--- src/rtl/pc_load_ctrl.sv ---
// pc_load_ctrl: control stage for a 16-bit program counter made of four
// cascaded '163 counters. Drives the chain's synchronous clear, parallel
// enable, count enable and load data. Jump targets are assembled from two
// bus bytes, and jumps are qualified by a condition selected from the CPU flags.
// Every output is a flop loaded from the next state, so no input reaches an
// output through combinational logic.
module pc_load_ctrl #(
    parameter int RESET_CYCLES = 2,
    parameter int ADDR_W       = 16
) (
    input  logic              CP,
    input  logic              _MR,
    input  logic [7:0]        BUS,
    input  logic              _LDLO,
    input  logic              _LDHI,
    input  logic              JMP,
    input  logic [2:0]        COND_SEL,
    input  logic [3:0]        FLAGS,
    input  logic              HALT,
    input  logic              RUN,
    output logic              _PC_MR,
    output logic              _PC_PE,
    output logic              PC_CEP,
    output logic [ADDR_W-1:0] PC_D,
    output logic              TAKEN,
    output logic              HALTED
);

    typedef enum logic [1:0] {
        ST_RST    = 2'd0,
        ST_RUN    = 2'd1,
        ST_LOAD   = 2'd2,
        ST_HALTED = 2'd3
    } state_t;

    state_t     state;
    state_t     state_next;
    logic [3:0] cnt;
    logic [7:0] hi;
    logic [7:0] lo;
    logic       cond_ok;
    logic       taken_now;
    logic [7:0] hi_eff;
    logic [7:0] lo_eff;

    // Evaluate the jump condition and the target with same-edge byte bypass
    always_comb begin
        cond_ok = 1'b0;
        case (COND_SEL)
            3'd0:    cond_ok = 1'b1;
            3'd1:    cond_ok = FLAGS[0];
            3'd2:    cond_ok = FLAGS[1];
            3'd3:    cond_ok = FLAGS[2];
            3'd4:    cond_ok = FLAGS[3];
            default: cond_ok = 1'b0;
        endcase
        taken_now = JMP & cond_ok;
        hi_eff    = (_LDHI == 1'b0) ? BUS : hi;
        lo_eff    = (_LDLO == 1'b0) ? BUS : lo;
    end

    // Next-state selection; a taken jump beats HALT, and HALT beats RUN
    always_comb begin
        state_next = state;
        case (state)
            ST_RST: begin
                // The edge where the counter reads 1 is the last clearing edge
                if (cnt <= 4'd1)
                    state_next = ST_RUN;
            end
            ST_RUN: begin
                if (taken_now)
                    state_next = ST_LOAD;
                else if (HALT)
                    state_next = ST_HALTED;
            end
            ST_LOAD: begin
                // Exactly one load cycle; a JMP seen here cannot retarget
                state_next = HALT ? ST_HALTED : ST_RUN;
            end
            ST_HALTED: begin
                if (taken_now)
                    state_next = ST_LOAD;
                else if (RUN && !HALT)
                    state_next = ST_RUN;
            end
            default: state_next = ST_RST;
        endcase
    end

    // Target byte registers follow their strobes in every state
    always_ff @(posedge CP or negedge _MR) begin
        if (!_MR) begin
            hi <= 8'h00;
            lo <= 8'h00;
        end else begin
            if (!_LDHI)
                hi <= BUS;
            if (!_LDLO)
                lo <= BUS;
        end
    end

    // State, reset-cycle counter, target and registered outputs
    always_ff @(posedge CP or negedge _MR) begin
        if (!_MR) begin
            state  <= ST_RST;
            cnt    <= 4'(RESET_CYCLES);
            PC_D   <= '0;
            _PC_MR <= 1'b0;
            _PC_PE <= 1'b1;
            PC_CEP <= 1'b0;
            TAKEN  <= 1'b0;
            HALTED <= 1'b0;
        end else begin
            state <= state_next;
            if (state == ST_RST && cnt > 4'd1)
                cnt <= cnt - 4'd1;
            // The target only changes on an edge that actually enters LOAD
            if ((state == ST_RUN || state == ST_HALTED) && taken_now)
                PC_D <= ADDR_W'({hi_eff, lo_eff});
            _PC_MR <= (state_next != ST_RST);
            _PC_PE <= (state_next != ST_LOAD);
            PC_CEP <= (state_next == ST_RUN);
            TAKEN  <= (state_next == ST_LOAD);
            HALTED <= (state_next == ST_HALTED);
        end
    end

endmodule

--- config.mk ---
export PLATFORM = asap7
export DESIGN_NAME = pc_load_ctrl
export DESIGN_NICKNAME = d
export VERILOG_FILES = /design/src/rtl/pc_load_ctrl.sv
export SDC_FILE = /design/constraint.sdc
export NUM_CORES = 1
export LEC_CHECK = 0
export BUFFER_PORTS_ARGS = -buffer_cell BUFx3_ASAP7_75t_R
export CORE_ASPECT_RATIO = 2
export CORE_MARGIN = 1
export CORE_UTILIZATION = 50
export CORNER = WC
export CTS_BUF_LIST = BUFx4_ASAP7_75t_R BUFx8_ASAP7_75t_R BUFx16f_ASAP7_75t_R
export DETAILED_ROUTE_END_ITERATION = 8
export PLACE_DENSITY_LB_ADDON = 0.1
export SYNTH_ARGS = -nofsm -noshare
export SYNTH_HDL_FRONTEND = slang
export SYNTH_SLANG_ARGS = --single-unit
--- constraint.sdc ---
# times in ps, capacitances in fF
create_clock -name CP -period 306 [get_ports CP]
set_input_delay 30.6 -clock CP [delete_from_list [all_inputs] [get_ports CP]]
set_output_delay 30.6 -clock CP [all_outputs]
set_load 0.5 [all_outputs]
### Word level (Yosys, flattened, before mapping)

Cells that the tools add are included.

| storage, ports and cells | value |
|---|---|
| bits in registers | 43 |
| bits in latches | 0 |
| RAM bits | 0 |
| ROM bits | 0 |
| bits of input ports | 22 |
| output and inout bits | 21 |
| memories kept | 0 |

| operators by class | value |
|---|---|
| add/sub/neg operators | 1 |
| multipliers | 0 |
| divide/modulo/power cells | 0 |
| magnitude comparators | 2 |
| equal/unequal tests | 11 |
| shifts and indexed selects | 0 |
| muxes and demuxes | 10 |
| bitwise gates (word level) | 1 |
| reductions and logical operators | 8 |

Operators with widths:

| kind | count |
|---|---|
| 2-to-1 mux 8 bit | 2 |
| 2-to-1 mux 2 bit | 6 |
| == test 2 bit (second input constant) | 4 |
| one-hot mux 2 bit (4 select lines) | 1 |
| == test 3 x 2 -> 1 bit (second input constant) | 2 |
| one-hot mux 1 bit (5 select lines) | 1 |
| == test 2 x 1 -> 1 bit (second input constant) | 2 |
| greater-than comparator 4 x 1 -> 1 bit (second input constant) | 1 |
| <= comparator 4 x 1 -> 1 bit (second input constant) | 1 |
| subtractor 4 x 1 -> 4 bit (second input constant) | 1 |
| == test 3 x 1 -> 1 bit (second input constant) | 1 |
| == test 3 bit (second input constant) | 1 |
| logical AND 1 bit | 3 |
| logical NOT 3 bit | 1 |
| logical NOT 2 bit | 1 |
| inequality test 2 bit (second input constant) | 1 |
| nonzero test 2 bit | 1 |
| bitwise AND 1 bit | 1 |
| logical NOT 1 bit | 1 |
| logical OR 1 bit | 1 |

### Longest topological paths before layout

Gate-level depths: netlist of the first run.

| logic depth | value |
|---|---|
| depth in word-level cells | 6 |
| depth in mapped cells | 7 |
| depth with buffers taken out | 5 |

### Worst setup path before layout of the first run

OpenSTA, ideal clock, no wires.

| timing path | value |
|---|---|
| path type | reg2reg |
| start point | reg state[0] |
| end point | reg PC_D[10] |
| data arrival time | 307.3 ps |
| data required time | 266.2 ps |
| slack | -41.1 ps |
| stages on the path, launching flop included | 6 |
| buffers on the path | 2 |
| period minus slack after synthesis | 347.1 ps |
| cells stage by stage | DFFASRHQNx1 -> AO211x2 -> AO21x1 -> BUFx2 -> BUFx3 -> OAI22x1 |

| between the ends | value |
|---|---|
| word-level cells in the longest chain between the ends | 3 |

Ends and longest elaborated chain:

| what | line | text |
|---|---|---|
| start: declaration | 36 | `state_t state;` |
| start signal: assignment | 116 | `state <= state_next;` |
| == test 2 x 1 -> 1 bit / == test 2 bit (equally long branches) | 120 | `if ((state == ST_RUN \|\| state == ST_HALTED) && taken_now)` |
| logical OR 1 bit * | 120 |  |
| logical AND 1 bit * | 120 |  |
| end signal: assignment | 121 | `PC_D <= ADDR_W'({hi_eff, lo_eff});` |
| end: declaration | 24 | `output logic [ADDR_W-1:0] PC_D,` |

Mark *: on every way between the ends. The rest lies on a longest branch, timed or not.
A chain may end at the register's enable or synchronous reset.

### Worst setup path in the final report of the first run

| timing path | value |
|---|---|
| start point | reg state[0] |
| end point | reg cnt[1] |

| between the ends | value |
|---|---|
| word-level cells in the longest chain between the ends | 2 |

Ends and longest elaborated chain:

| what | line | text |
|---|---|---|
| logical NOT 2 bit | 117 | `if (state == ST_RST && cnt > 4'd1)` |
| logical AND 1 bit | 117 |  |
| end signal: assignment | 108 | `cnt <= 4'(RESET_CYCLES);` |
| end signal: assignment | 118 | `cnt <= cnt - 4'd1;` |
| end: declaration | 38 | `logic [3:0] cnt;` |

No other way between the ends.

==> flow_summary.json, run 1 <==
{
  "gp_congestion": 0.493,
  "setup_ws_ps": -1.39,
  "grt_pass1_vias": 1996,
  "fin_setup_tns_ps": -1.39,
  "n_fill_cell": 309,
  "routed_wl_um": 540,
  "clock_sinks": 43,
  "finalNetCount": 309,
  "synth.distinct_cells": 23,
  "core-area_um2": 56.3,
  "port_buffers": 42,
  "hpwl_um": 417,
  "cts_buffers": 5,
  "grt-ovfl-total": 0,
  "initial_core_util_pct": 52.0,
  "area_growth_pct": 36.4,
  "slowest_stage": "DFFASRHQNx1",
  "critPathBufInv": 1,
  "slew_headroom_pct": 43.1,
  "yosysSeqAreaShare_pct": 55.7,
  "ir_drop_mv": 4.84,
  "power.leakage_nw": 364,
  "hold_path.class": "primary input to register",
  "syn-instance-count": 171,
  "die_x_um": 7.41,
  "fp.dieH_um": 12.8,
  "setup_violations": 1,
  "cp_max_fo": 3,
  "ys_seq_elements": 43,
  "powerDensity_nw_per_um2": 7380,
  "synth_top_area_share_pct": 55.7,
  "status": "finished, violations left",
  "tightest_slew_ps": 182,
  "worstSetupPathType": "register to register",
  "max_freq_mhz": 3250,
  "maxCapViolCount": 0,
  "drc": 0,
  "critPathLaunchType": "register",
  "yosysWarnings": 1,
  "synth.avg_cell_area_um2": 0.171,
  "n_antenna_cell": 0,
  "critical-path-top-delay-family": "flip-flops",
  "crit_cells": 5,
  "clk_pin_slew_ps": 35,
  "grt_pass1_wl_um": 908,
  "synth.area.top_cells": "DFFASRHQNx1 56%, AO221x1 8.5%, OAI22x1 7.5%",
  "worstPathRequired_ps": 359,
  "wl_per_cell_um": 1.48,
  "grt_max_degree": 28,
  "htree_levels": 2,
  "cts_tree": "built",
  "timing_max_transition_violations_final": 0,
  "fin_crit_ps": 307,
  "synth_top_area_cell": "DFFASRHQNx1",
  "end_kind": "register",
  "fin_skew_ps": 4.76,
  "synthArstFlopShare_pct": 100,
  "io_pins": 43,
  "vias": 2029,
  "ctsRootBufferMaster": "BUFx4",
  "rr_worst_depth": 5,
  "viasPerCell": 5.56,
  "die-area_um2": 95.0,
  "violations": "negative setup slack",
  "total_power_uw": 295,
  "drt_pass1_iterations": 5,
  "min_path_cells": 4,
  "critical_path_arrival_ps": 360,
  "min_period_over_period_pct": 100,
  "cts.path.max_buffers": 2,
  "first_iter_violations": 87,
  "clkLatencyLatePin_ps": 80,
  "synth_common_cells": "43 x DFFASRHQNx1, 27 x INVx1, 20 x NOR2x1",
  "ys.flop_type": "DFFASRHQNx1",
  "drive_above_1_share_pct": 33.8,
  "drt.antenna.violating_nets": 0,
  "cpPeakStageDelay_ps": 103,
  "dp_slack_ps": -9.85,
  "synth_most_common_cell": "DFFASRHQNx1",
  "hold_violations": 0,
  "grt_usage_pct": 7.64,
  "grt_setup_unrepaired": "yes",
  "cp_cell_sequence": "BUFx3, NAND2x1, AO21x1, NOR2x1, XNOR2x2",
  "syn-cell-area_um2": 29.3,
  "rows": 39
}
## placed cells by master (no fill, tap or decap), types with 2 or more instances in the layout
| cell type | Yosys | final |
|---|---|---|
| AO21x1 | 5 | 5 |
| OA22x2 | 2 | 2 |
| TIEHIx1 | 1 | 43 |
| BUFx2 | 9 | 27 |
| BUFx4 | 0 | 5 |
| NOR2x1 | 20 | 20 |
| NAND2x1 | 2 | 2 |
| INVx1 | 27 | 27 |
| DFFASRHQNx1 | 43 | 43 |
| OAI22x1 | 15 | 15 |
| AOI21x1 | 16 | 16 |
| XNOR2x2 | 2 | 2 |
| AO221x1 | 17 | 16 |
| BUFx3 | 1 | 47 |
| AND2x2 | 2 | 2 |
| BUFx6f | 1 | 4 |
## logic make-up after synthesis
| group | synth area share, % |
|---|---|
| AO/OA/AOI/OAI | 26.0 |
| flip-flops | 55.7 |
| buffers and inverters | 8.47 |
| AND/OR/NAND/NOR | 8.62 |
| XOR/XNOR | 1.10 |
| other | 0.149 |
## final cells by class
class                      count  area (um^2)  share of cell area (%)
sequential                    43         16.3                    40.8
multi-input combinational     87         10.5                    26.2
tie                           43         1.88                    4.71
clock buffer                   6        0.685                    1.72
timing repair buffer          79         6.93                    17.4
tap                           78         2.27                    5.70
clock inverter                 1       0.0583                   0.146
inverter                      28         1.33                    3.32
## metal layers
layer  up-vias  GRT usage [%]  wire length, um
M7           -              0                0
M5           0           2.95               23
M3         137           17.5              318
M2        1091           13.9              147
M1         772              -                -
M6           0              0                0
M4          29           2.45               51
## state kept, by name, indices dropped and copies added (netlist names)
| register | cells |
|---|---|
| PC_D | 16 |
| hi | 8 |
| lo | 8 |
| cnt | 4 |
| state | 2 |
| HALTED | 1 |
| PC_CEP | 1 |
| TAKEN | 1 |
| _PC_MR | 1 |
| _PC_PE | 1 |
## metrics by stage
stage	instances	util [%]	area [um^2]	hold slack (ps)
floorplan	213	-	31.3	-12.2
global placement	337	66.5	37.5	55.9
detailed placement	337	66.5	37.5	56.3
CTS	365	70.7	39.8	1.92
global route	365	70.9	39.9	2.57
finish	365	70.9	39.9	4.72
## final timing paths
path / from / to / slack (ps)
max reg2reg: state[0]$_DFF_PN0_ / cnt[1]$_DFFE_PN1P_ / -1
min: HALT / state[1]$_DFF_PN0_ / 5
max in group asynchronous: _MR / PC_D[14]$_DFFE_PN0P_ / 184
max: state[0]$_DFF_PN0_ / cnt[1]$_DFFE_PN1P_ / -1
min reg2reg: lo[3]$_DFF_PN0_ / lo[3]$_DFF_PN0_ / 81
min in group asynchronous: _MR / _PC_PE$_DFF_PN1_ / 26
## power by group
part	total (mW)	internal [mW]	switching [mW]	leakage, nW
clock	0.0708	0.0324	0.0384	12.3
combinational	0.0800	0.0442	0.0356	246
sequential	0.144	0.131	0.0125	106
total	0.295	0.208	0.0864	364
## tightest hold or removal path: stages
cell     delay (ps)
BUFx3            21
INVx1            13
OA22x2           34
NAND2x1          13
## timing repair
action                                  4_1_cts  5_1_grt
gates resized for setup                       3        1
pin swaps                                     0        2
endpoints found under the setup margin       19        6
hold buffers                                 20        0
setup buffers                                 1        0
hold endpoints to repair                     45        0
No activity file was read; power rests on OpenSTA's default activity.
==> run 2, diff against run 1 <==
--- a/config.mk
+++ b/config.mk
@@ -7,7 +7,7 @@
 export LEC_CHECK = 0
 export BUFFER_PORTS_ARGS = -buffer_cell BUFx3_ASAP7_75t_R
 export CORE_ASPECT_RATIO = 2
-export CORE_MARGIN = 1
+export CORE_MARGIN = 0.5
 export CORE_UTILIZATION = 50
 export CORNER = WC
 export CTS_BUF_LIST = BUFx4_ASAP7_75t_R BUFx8_ASAP7_75t_R BUFx16f_ASAP7_75t_R
==> flow_summary.json, run 2 (same netlist as run 1, synthesis figures left out) <==
{
  "setup_ws_ps": 1.63,
  "largest_registers": "PC_D: 16 flops, hi: 8 flops, lo: 8 flops",
  "grt_pass1_wl_um": 868,
  "cp_cell_sequence": "BUFx3, NAND2x1, AO21x1, NOR2x1, XNOR2x2",
  "fin_crit_ps": 304,
  "grt_usage_pct": 9.19,
  "r2r-end": "cnt[1]$_DFFE_PN1P_",
  "worstHoldEndpoint": "state[1]$_DFF_PN0_",
  "min_path_cells": 4,
  "end_kind": "register",
  "grt_max_degree": 25,
  "grt-ovfl-total": 0,
  "min_period_over_period_pct": 99.5,
  "drt_pass1_iterations": 4,
  "final_cell_mix": "44 x BUFx3, 43 x DFFASRHQNx1, 43 x TIEHIx1",
  "htree_levels": 2,
  "drt.antenna.violating_nets": 0,
  "cts_tree": "built",
  "finalNetCount": 308,
  "tightest_slew_ps": 169,
  "worstSetupPathType": "register to register",
  "drive_above_1_share_pct": 33.8,
  "grt_setup_unrepaired": "yes",
  "slowest_stage": "DFFASRHQNx1",
  "rr_worst_depth": 5,
  "die-area_um2": 75.7,
  "wl_per_cell_um": 1.44,
  "fp.dieH_um": 11.8,
  "hold_violations": 0,
  "critPathBufInv": 1,
  "final_common_cell": "BUFx3",
  "clock_sinks": 43,
  "max_freq_mhz": 3290,
  "drc": 0,
  "vias": 2033,
  "worstHoldStart": "HALT",
  "critical-path-top-delay-family": "flip-flops",
  "sequentialPowerShare_pct": 49.0,
  "n_antenna_cell": 0,
  "area_growth_pct": 36.0,
  "fin_skew_ps": 5.28,
  "clk_pin_slew_ps": 38,
  "largest_register_ff_count": 16,
  "slew_headroom_pct": 47.1,
  "ir_drop_mv": 5.26,
  "maxCapViolCount": 0,
  "initial_core_util_pct": 52.0,
  "first_iter_violations": 92,
  "critPathLaunchType": "register",
  "r2r_slack_ps": 2,
  "critical_path_arrival_ps": 359,
  "worstPathRequired_ps": 361,
  "p_switching_uw": 91.7,
  "gp_congestion": 0.510,
  "setup_violations": 0,
  "hold_path.class": "primary input to register",
  "powerDensity_nw_per_um2": 7380,
  "hpwl_um": 391,
  "cts_buffers": 5,
  "core-area_um2": 56.3,
  "rows": 39,
  "switching_share_pct": 31.2,
  "grt_pass1_vias": 2003,
  "status": "completed",
  "cpPeakStageDelay_ps": 102,
  "cp_max_fo": 3,
  "port_buffers": 42,
  "post_dp_cell_area_um2": 37.2,
  "regToRegStartpoint": "state[0]$_DFF_PN0_",
  "p_comb_share_pct": 27.1,
  "dp_slack_ps": -6.52,
  "power.leakage_nw": 359,
  "clkLatencyLatePin_ps": 83,
  "viasPerCell": 5.57,
  "timing_max_transition_violations_final": 0,
  "clock_power_share_pct": 23.9,
  "ctsRootBufferMaster": "BUFx4",
  "cts.path.max_buffers": 2,
  "p_int_uw": 201,
  "fin_setup_tns_ps": 0,
  "crit_cells": 5,
  "die_x_um": 6.41,
  "io_pins": 43,
  "fin_area_um2": 39.8,
  "top_register": "PC_D",
  "routed_wl_um": 525
}
run 2: power by group through the flow:
stage | Combinational [mW] | Sequential [mW] | Clock (mW)
floorplan | 0.0434 | 0.145 | 0
detailed placement | 0.0746 | 0.147 | 0
global route | 0.0843 | 0.145 | 0.0748
global placement | 0.0739 | 0.147 | 0
CTS | 0.0789 | 0.144 | 0.0710
finish | 0.0797 | 0.144 | 0.0701
run 2: area by class of cell:
cell class | instances | area (um^2)
Timing Repair Buffer | 78 | 6.81
Sequential cell | 43 | 16.3
Multi-Input combinational cell | 87 | 10.5
Clock buffer | 5 | 0.510
Inverter | 28 | 1.33
Tie cell | 43 | 1.88
Clock inverter | 3 | 0.233
Tap cell | 78 | 2.27
Fill cell | 284 | 16.5
run 2: stage by stage:
| stage | hold slack (ps) | cells | util, % | power (mW) |
|---|---|---|---|---|
| finish | 2.39 | 365 | 70.7 | 0.294 |
| global route | 1.64 | 365 | 70.7 | 0.304 |
| detailed placement | 52.0 | 335 | 66.1 | 0.222 |
| global placement | 51.8 | 335 | 66.1 | 0.220 |
| CTS | 0.553 | 363 | 70.1 | 0.294 |
| floorplan | -12.2 | 213 | - | 0.188 |
run 2: routing by layer:
layer	wire, um	part of all wire, %	up-vias	global-route usage, %
M1	-	-	771	-
M2	155	30	1111	16.5
M3	307	58	117	21.5
M4	41	7.8	34	3.14
M5	20	3.8	0	3.34
M6	0	0	0	0
M7	0	0	-	0
run 2: worst reg2reg max path: cells and delay by family, from the launching register on:
| kind | cells | stage delay (ps) |
|---|---|---|
| xor gates and xnor gates | 1 | 46 |
| and+or+nand+nor | 2 | 47 |
| buffers and inverters | 1 | 41 |
| DFF | 1 | 102 |
| AOI/OAI and AO/OA | 1 | 41 |
run 2: worst max path at each step:
stage | start | end | slack (ps)
2_1_floorplan | state[0]$_DFF_PN0_ | PC_D[10]$_DFFE_PN0P_ | -16
3_3_place_gp | state[0]$_DFF_PN0_ | state[1]$_DFF_PN0_ | -1
3_5_place_dp | state[0]$_DFF_PN0_ | PC_CEP$_DFF_PN0_ | -7
4_1_cts | state[0]$_DFF_PN0_ | cnt[1]$_DFFE_PN1P_ | 0.9
5_1_grt | state[0]$_DFF_PN0_ | cnt[1]$_DFFE_PN1P_ | -5
6_report | state[0]$_DFF_PN0_ | cnt[1]$_DFFE_PN1P_ | 2
run 2: timing repair:
action                                  4_1_cts  5_1_grt
gates resized for setup                       3        2
hold buffers                                 20        1
gates cloned                                  0        0
hold endpoints to repair                     40        1
setup buffers                                 0        1
endpoints found under the setup margin       13        4
==> run 3, diff against run 2 <==
--- a/config.mk
+++ b/config.mk
@@ -6,7 +6,7 @@
 export NUM_CORES = 1
 export LEC_CHECK = 0
 export BUFFER_PORTS_ARGS = -buffer_cell BUFx3_ASAP7_75t_R
-export CORE_ASPECT_RATIO = 2
+export CORE_ASPECT_RATIO = 0.8
 export CORE_MARGIN = 0.5
 export CORE_UTILIZATION = 50
 export CORNER = WC
==> flow_summary.json, run 3 (same netlist as run 1, synthesis figures left out) <==
{
  "max_freq_mhz": 3350,
  "wl_per_cell_um": 1.54,
  "grt-ovfl-total": 0,
  "fin_cells": 332,
  "dp_slack_ps": -5.22,
  "area_growth_pct": 31.8,
  "drive_above_1_share_pct": 33.0,
  "critical_path_arrival_ps": 351,
  "switching_share_pct": 29.6,
  "fin_area_um2": 38.6,
  "clk_pin_slew_ps": 37,
  "sequentialPowerShare_pct": 48.9,
  "drt.antenna.violating_nets": 0,
  "grt_usage_pct": 9.24,
  "final_common_cell": "BUFx3",
  "n_fill_cell": 339,
  "n_antenna_cell": 0,
  "final_core_util_pct": 67.4,
  "end_kind": "register",
  "status": "completed",
  "slew_headroom_pct": 38.3,
  "die_x_um": 9.55,
  "io_pins": 43,
  "final_cell_mix": "47 x BUFx3, 43 x DFFASRHQNx1, 43 x TIEHIx1",
  "fin_crit_ps": 298,
  "grt_setup_unrepaired": "no",
  "largest_register_ff_count": 16,
  "htree_levels": 2,
  "cts_setup_buffers": 0,
  "maxCapViolCount": 0,
  "cts_tree": "built",
  "largest_registers": "PC_D: 16 flops, hi: 8 flops, lo: 8 flops",
  "clock_power_share_pct": 24.5,
  "min_period_over_period_pct": 97.5,
  "clkLatencyLatePin_ps": 80,
  "vias": 2074,
  "grt_max_degree": 30,
  "fin_setup_tns_ps": 0,
  "worstPathRequired_ps": 359,
  "ir_drop_mv": 2.35,
  "dp.cells": 307,
  "fp.dieH_um": 7.84,
  "power.leakage_nw": 353,
  "finalNetCount": 303,
  "routed_wl_um": 511,
  "total_power_uw": 294,
  "port_buffers": 42,
  "first_iter_violations": 60,
  "setup_violations": 0,
  "post_dp_cell_area_um2": 36.5,
  "cts_buffers": 5,
  "hold_path.class": "primary input to register",
  "viasPerCell": 6.25,
  "die-area_um2": 74.9,
  "timing_max_transition_violations_final": 0,
  "p_comb_share_pct": 26.6,
  "grt_pass1_wl_um": 837,
  "fin_skew_ps": 5.57,
  "p_switching_uw": 86.8,
  "drc": 0,
  "drt_pass1_iterations": 5,
  "top_register": "PC_D",
  "p_int_uw": 207,
  "hold_violations": 0,
  "tightest_slew_ps": 198,
  "multi_input_comb_area_um2": 10.5,
  "grt_pass1_vias": 1871,
  "hpwl_um": 372,
  "ctsRootBufferMaster": "BUFx4",
  "core-area_um2": 57.2,
  "fin_hold_ws_ps": 3.10,
  "cts.path.max_buffers": 2,
  "gp_congestion": 0.502,
  "worstSetupPathType": "register to register",
  "setup_ws_ps": 7.59,
  "initial_core_util_pct": 51.1,
  "regArea_um2": 16.3,
  "rows": 25,
  "powerDensity_nw_per_um2": 7610,
  "clock_sinks": 43,
  "cp_max_fo": 4,
  "critPathLaunchType": "register"
}
run 3: cell types whose count changed in the layout (fill, tap and decap cells not counted), moves of 2 or more:
cell and delta:
BUFx2 -8, BUFx4 +2, BUFx3 +3, INVx3 -2
run 3: critical path: stages, from the launching register on:
cell and delay (ps):
DFFASRHQNx1 99, AO211x2 44, AO221x2 71, BUFx3 41, NAND2x1 18
run 3: worst paths after layout:
path | depth (start not counted) | slack (ps) | to | from
max | 4 | 8 | state[1]$_DFF_PN0_ | state[0]$_DFF_PN0_
min | 2 | 3 | hi[1]$_DFF_PN0_ | _LDHI
max reg2reg | 4 | 8 | state[1]$_DFF_PN0_ | state[0]$_DFF_PN0_
min reg2reg | 1 | 81 | lo[6]$_DFF_PN0_ | lo[6]$_DFF_PN0_
max in group asynchronous | 5 | 174 | lo[3]$_DFF_PN0_ | _MR
min in group asynchronous | 5 | 27 | cnt[1]$_DFFE_PN1P_ | _MR
run 3: final cells by class:
class	count	area share [%]
clock buffers	7	1.85
flip-flops and latches	43	42.3
tie cells	43	4.88
clock inverters	1	0.151
inverters	28	3.44
repair buffers	73	16.5
multi-input cells	87	27.1
well taps	50	3.78
run 3: routing by layer:
metal | wire length [um] | vias to the layer above | global-route usage, %
M7 | 0 | - | 0
M6 | 0 | 0 | 0
M5 | 17 | 0 | 2.63
M4 | 66 | 29 | 2.79
M3 | 242 | 165 | 17.6
M2 | 184 | 1119 | 22.4
M1 | - | 761 | -
run 3: repair_timing:
item | 4_1_cts | 5_1_grt
endpoints found under the setup margin | 4 | 1
hold endpoints to repair | 47 | 0
resized for setup | 2 | 1
hold buffers | 17 | 0
cloned | 0 | 0
run 3: power by group through the flow:
stage,sequential [mW],combinational [mW],clock (mW)
floorplan,0.145,0.0434,0
global placement,0.146,0.0739,0
detailed placement,0.147,0.0749,0
CTS,0.144,0.0782,0.0726
global route,0.145,0.0825,0.0760
finish,0.144,0.0780,0.0720
